[src/rtl/prio_encoder_q_pkg.sv]
// Shared encoder definitions: FSM state type, width helper and a reusable
// wrap-around priority pick used by the registered priority encoders.
package enc_pkg;

  typedef enum logic [0:0] {
    ST_IDLE    = 1'b0,
    ST_PRESENT = 1'b1
  } enc_state_t;

  // Widest request vector the generic pick function can handle.
  localparam int PICK_MAX = 64;

  typedef struct packed {
    logic       found;
    logic [5:0] idx;
  } pick_t;

  // Index width that never collapses to zero for tiny vectors.
  function automatic int safe_clog2(input int v);
    return (v <= 2) ? 1 : $clog2(v);
  endfunction

  // Descending search of the low n bits of vec, starting at 'start' and
  // wrapping from 0 back to n-1. Returns the first set index and a found flag.
  function automatic pick_t prio_pick(input logic [63:0] vec,
                                      input logic [5:0]  start,
                                      input int          n);
    pick_t r;
    int    i;
    r = '0;
    for (int k = 0; k < PICK_MAX; k++) begin
      if (k < n && !r.found) begin
        i = int'(start) - k;
        if (i < 0) i = i + n;
        if (vec[i[5:0]]) begin
          r.found = 1'b1;
          r.idx   = i[5:0];
        end
      end
    end
    return r;
  endfunction

endpackage

[src/rtl/prio_encoder_q_pick.sv]
// Combinational N-bit rotate-and-priority-encode: finds the first set bit of
// vec searching downward from start, wrapping past index 0 to N-1.
module prio_pick_comb
  import enc_pkg::*;
#(
  parameter int  N = 8,
  localparam int W = safe_clog2(N)
) (
  input  logic [N-1:0] vec,
  input  logic [W-1:0] start,
  output logic         found,
  output logic [W-1:0] idx
);

  pick_t       res;
  logic [63:0] vec_ext;
  logic [5:0]  start_ext;
  logic        unused_bits;

  // Widen operands to the generic function's width and run the search.
  always_comb begin
    vec_ext            = '0;
    vec_ext[N-1:0]     = vec;
    start_ext          = '0;
    start_ext[W-1:0]   = start;
    res                = prio_pick(vec_ext, start_ext, N);
  end

  assign found       = res.found;
  assign idx         = res.idx[W-1:0];
  assign unused_bits = ^res.idx;

endmodule

[src/rtl/prio_encoder_q.sv]
// Registered priority encoder with sticky pending bits, per-bit eligibility
// mask and a valid/ready grant output. Fixed priority (highest index wins)
// or round-robin selection.
module prio_encoder_q
  import enc_pkg::*;
#(
  parameter int  N  = 8,
  parameter int  RR = 0,
  localparam int W  = safe_clog2(N)
) (
  input  logic         clk,
  input  logic         rst_n,
  input  logic [N-1:0] req,
  input  logic [N-1:0] mask,
  output logic         out_valid,
  output logic [W-1:0] out_idx,
  input  logic         out_ready,
  output logic [N-1:0] pending
);

  localparam logic [W-1:0] TOP_IDX = W'(N - 1);
  localparam logic [N-1:0] ONE_N   = N'(1);

  enc_state_t   state;
  logic [W-1:0] rr_ptr;
  logic         handshake;
  logic [N-1:0] clr;
  logic [N-1:0] pick_vec;
  logic [W-1:0] pick_start;
  logic [W-1:0] next_start;
  logic         pick_found;
  logic [W-1:0] pick_idx;

  assign out_valid = (state == ST_PRESENT);
  assign handshake = out_valid && out_ready;

  // Search start after accepting out_idx: one below it, wrapping to the top.
  // The picker sees the eligible set minus the bit being accepted, so a
  // back-to-back grant never repeats the index just handed out.
  always_comb begin
    clr        = '0;
    next_start = (out_idx == '0) ? TOP_IDX : out_idx - W'(1);
    if (handshake) clr = ONE_N << out_idx;
    pick_vec   = pending & mask & ~clr;
    pick_start = TOP_IDX;
    if (RR != 0) pick_start = handshake ? next_start : rr_ptr;
  end

  prio_pick_comb #(.N(N)) u_pick (
    .vec   (pick_vec),
    .start (pick_start),
    .found (pick_found),
    .idx   (pick_idx)
  );

  // Pending capture, grant FSM and round-robin search start.
  always_ff @(posedge clk or negedge rst_n) begin
    if (!rst_n) begin
      pending <= '0;
      state   <= ST_IDLE;
      out_idx <= '0;
      rr_ptr  <= TOP_IDX;
    end else begin
      pending <= (pending & ~clr) | req;
      case (state)
        ST_IDLE: begin
          if (pick_found) begin
            out_idx <= pick_idx;
            state   <= ST_PRESENT;
          end
        end
        ST_PRESENT: begin
          if (out_ready) begin
            if (RR != 0) rr_ptr <= next_start;
            if (pick_found) out_idx <= pick_idx;
            else            state   <= ST_IDLE;
          end
        end
        default: state <= ST_IDLE;
      endcase
    end
  end

endmodule

[config.mk]
export PLATFORM = ihp-sg13g2
export DESIGN_NAME = prio_encoder_q
export DESIGN_NICKNAME = d
export VERILOG_FILES = /design/src/rtl/prio_encoder_q_pkg.sv /design/src/rtl/prio_encoder_q_pick.sv /design/src/rtl/prio_encoder_q.sv
export SDC_FILE = /design/constraint.sdc
export NUM_CORES = 1
export LEC_CHECK = 0
export ABC_CLOCK_PERIOD_IN_PS = 1400
export BUFFER_PORTS_ARGS = -buffer_cell sg13g2_buf_2
export CORE_AREA = 18 18 81 84
export DETAILED_ROUTE_END_ITERATION = 10
export DIE_AREA = 0 0 99 102
export HOLD_SLACK_MARGIN = 0.1
export PLACE_DENSITY = 0.63
export SLEW_MARGIN = 10
export SYNTH_ARGS = -nofsm -noshare
export SYNTH_HDL_FRONTEND = slang
export SYNTH_SLANG_ARGS = --single-unit
[constraint.sdc]
create_clock -name clk -period 1.4 [get_ports clk]
set_input_delay 0.35 -clock clk [delete_from_list [all_inputs] [get_ports clk]]
set_output_delay 0.35 -clock clk [all_outputs]
set_load 0.005 [all_outputs]
==> results_dict.tcl <==
set metrics [dict create \
    fillers 276 \
    synth_warnings 1 \
    finalSetupViolations 0 \
    grt.total_usage 0.0356 \
    place_ws_ns -0.0194 \
    cts-root-buf "buf_2" \
    seq_area_frac_synth 0.522 \
    clock-sinks 12 \
    layout.nets 133 \
    final_max_slew_viol_count 0 \
    clockBufferDepth 2 \
    grt_pass1_wl_mm 3.77 \
    floorplan.initialDensity 0.281 \
    hold_buffers 0 \
    area_delta_synth_final_pct 33.7 \
    drt-total-wl_mm 2.42 \
    cp.arrival_ns 1.29 \
    end_kind "flip-flop" \
    yosysUniqueCellTypes 17 \
    worstPathRequired_ns 1.46 \
    fin_crit_ns 1.23 \
    drt_iter0_drc 11 \
    p_leak_nw 161 \
    drc 0 \
    syn-cell-area_um2 1130 \
    num_io_pins 31 \
    place.gp.congestion 0.518 \
    cts_tree "done" \
    powerDensity_nw_per_um2 517 \
    core.rowCount 17 \
    post-dp-hpwl_mm 2.07 \
    synth_cells 69 \
    hold_viol_final 0 \
    grt_max_degree 9 \
    rsz0062_at_grt "no" \
    maxCapViolations 0 \
    r2r_start "out_idx[2]" \
    startpoint_type "primary input" \
    antenna_found_initial 0 \
    timing_worst_slew_pin_value_ns 0.229 \
    utilization 0.376 \
    layout-drive-gt1-share 0.339 \
    htreeDepth 1 \
    num_vias 542 \
    finalWorstSetupSlack_ns 0.171 \
    cts.clk_slew.worst_paths_ns 0.07 \
    n_antenna_cell 0 \
    die_area_um2 10100 \
    min-delay-path-class "flip-flop to flip-flop" \
    ir_worst_vdd_mv 3.62 \
    taps 0 \
    cts.repair.resized 0 \
    clk_latency_ns 0.16 \
    min_from "pending[0]" \
    first_pass_iters 3 \
    hold_ws_ns 0.319 \
    io_buffers 30 \
    layout_common_cells "buf_2 (33), o21ai_1 (16), dfrbpq_1 (12)" \
    min_period_over_period 0.878 \
    grt-ovfl-total 0 \
    drv_fanout 0 \
    layout_commonest_cell "buf_2" \
    ys_seq_elements 12 \
    vias_per_cell 4.84 \
    antenna_left 0 \
    die-width_um 99 \
    core_area_um2 4010 \
    cts_buffers 3 \
    clock_skew_ns 0.000694 \
    post-cts-setup-buffers 0 \
    crit_start "out_ready" \
    syn_avg_cell_area_um2 16.3 \
    wl_per_cell_um 21.6 \
    crit_type "primary input to flip-flop" \
    die_y_um 102 \
    status "complete, no violations" \
    max_freq_mhz 813 \
    syn_nets 88 \
    grt_pass1_vias 633 \
    cp_max_fo 5 \
    relSlewSlack 0.909 \
]
-- area by class of cell --
| cell class | instances | area, um^2 | area share |
|---|---|---|---|
| clock buffers | 3 | 27.2 | 0.0181 |
| flip-flops and latches | 12 | 588 | 0.390 |
| inverters | 5 | 27.2 | 0.0181 |
| repair buffers | 40 | 352 | 0.234 |
| multi-input cells | 52 | 512 | 0.340 |
-- cells in the mapped netlist --
library cell	count	area (um^2)
nand3_1	1	9.07
a21o_1	2	25.4
nor2_2	1	10.9
nand2b_1	10	90.7
nor3_2	2	32.7
inv_1	5	27.2
mux2_1	2	36.3
nor2_1	5	36.3
nand3b_1	2	25.4
or2_1	1	9.07
nor3_1	1	9.07
o21ai_1	16	145
nor2b_1	2	18.1
a21o_2	1	14.5
dfrbpq_1	12	588
nand2_1	3	21.8
and2_1	3	27.2
-- path summary, 6_finish.rpt --
path | end | slack, ns | cells past startpoint
worst min-delay path | pending[0] | 0.32 | 2
min in group asynchronous | pending[6] | 0.39 | 1
worst min register to register | pending[0] | 0.32 | 2
worst max register to register | out_idx[0] | 0.18 | 6
max in group asynchronous | pending[3] | 0.71 | 2
worst max-delay path | out_idx[0] | 0.17 | 7
-- per-stage QoR --
| step | setup TNS, ns | cell area [um^2] | instances | total power, mW |
|---|---|---|---|---|
| after floorplan | 0 | 1130 | 69 | 0.590 |
| after global placement | 0 | 1480 | 109 | 0.676 |
| after detailed placement | -0.0387 | 1480 | 109 | 0.677 |
| after CTS | 0 | 1510 | 112 | 0.789 |
| after global routing | 0 | 1510 | 112 | 0.825 |
| final | 0 | 1510 | 112 | 0.778 |
-- power by group --
part / switching [mW] / internal [mW]
clock network: 0.0682 / 0.0430
registers: 0.0254 / 0.473
logic: 0.0799 / 0.0887
-- metal layers --
layer   wire, um  share of wire  GRT usage  vias up
Metal2      1240           0.51     0.0818      210
Metal5         0              0          0        -
Metal3      1140           0.47     0.0621        5
Metal4        39          0.016          0        0
Metal1         -              -          -      327
-- worst max-delay path, stage by stage --
cell and delay, ns:
buf_2 0.06, nand3b_1 0.19, nor3_1 0.17, o21ai_1 0.12, nor3_2 0.09, a21o_2 0.15, mux2_1 0.15
-- logic make-up after synthesis --
kind of cell / synth area share
DFF: 0.522
AOI/OAI and AO/OA: 0.164
muxes: 0.0322
and+or+nand+nor: 0.258
buffers and inverters: 0.0242
-- state kept, by name, indices dropped and copies added (netlist names) --
name,count
pending,8
out_idx,3
out_valid,1
(Power assumes the default switching activity.)
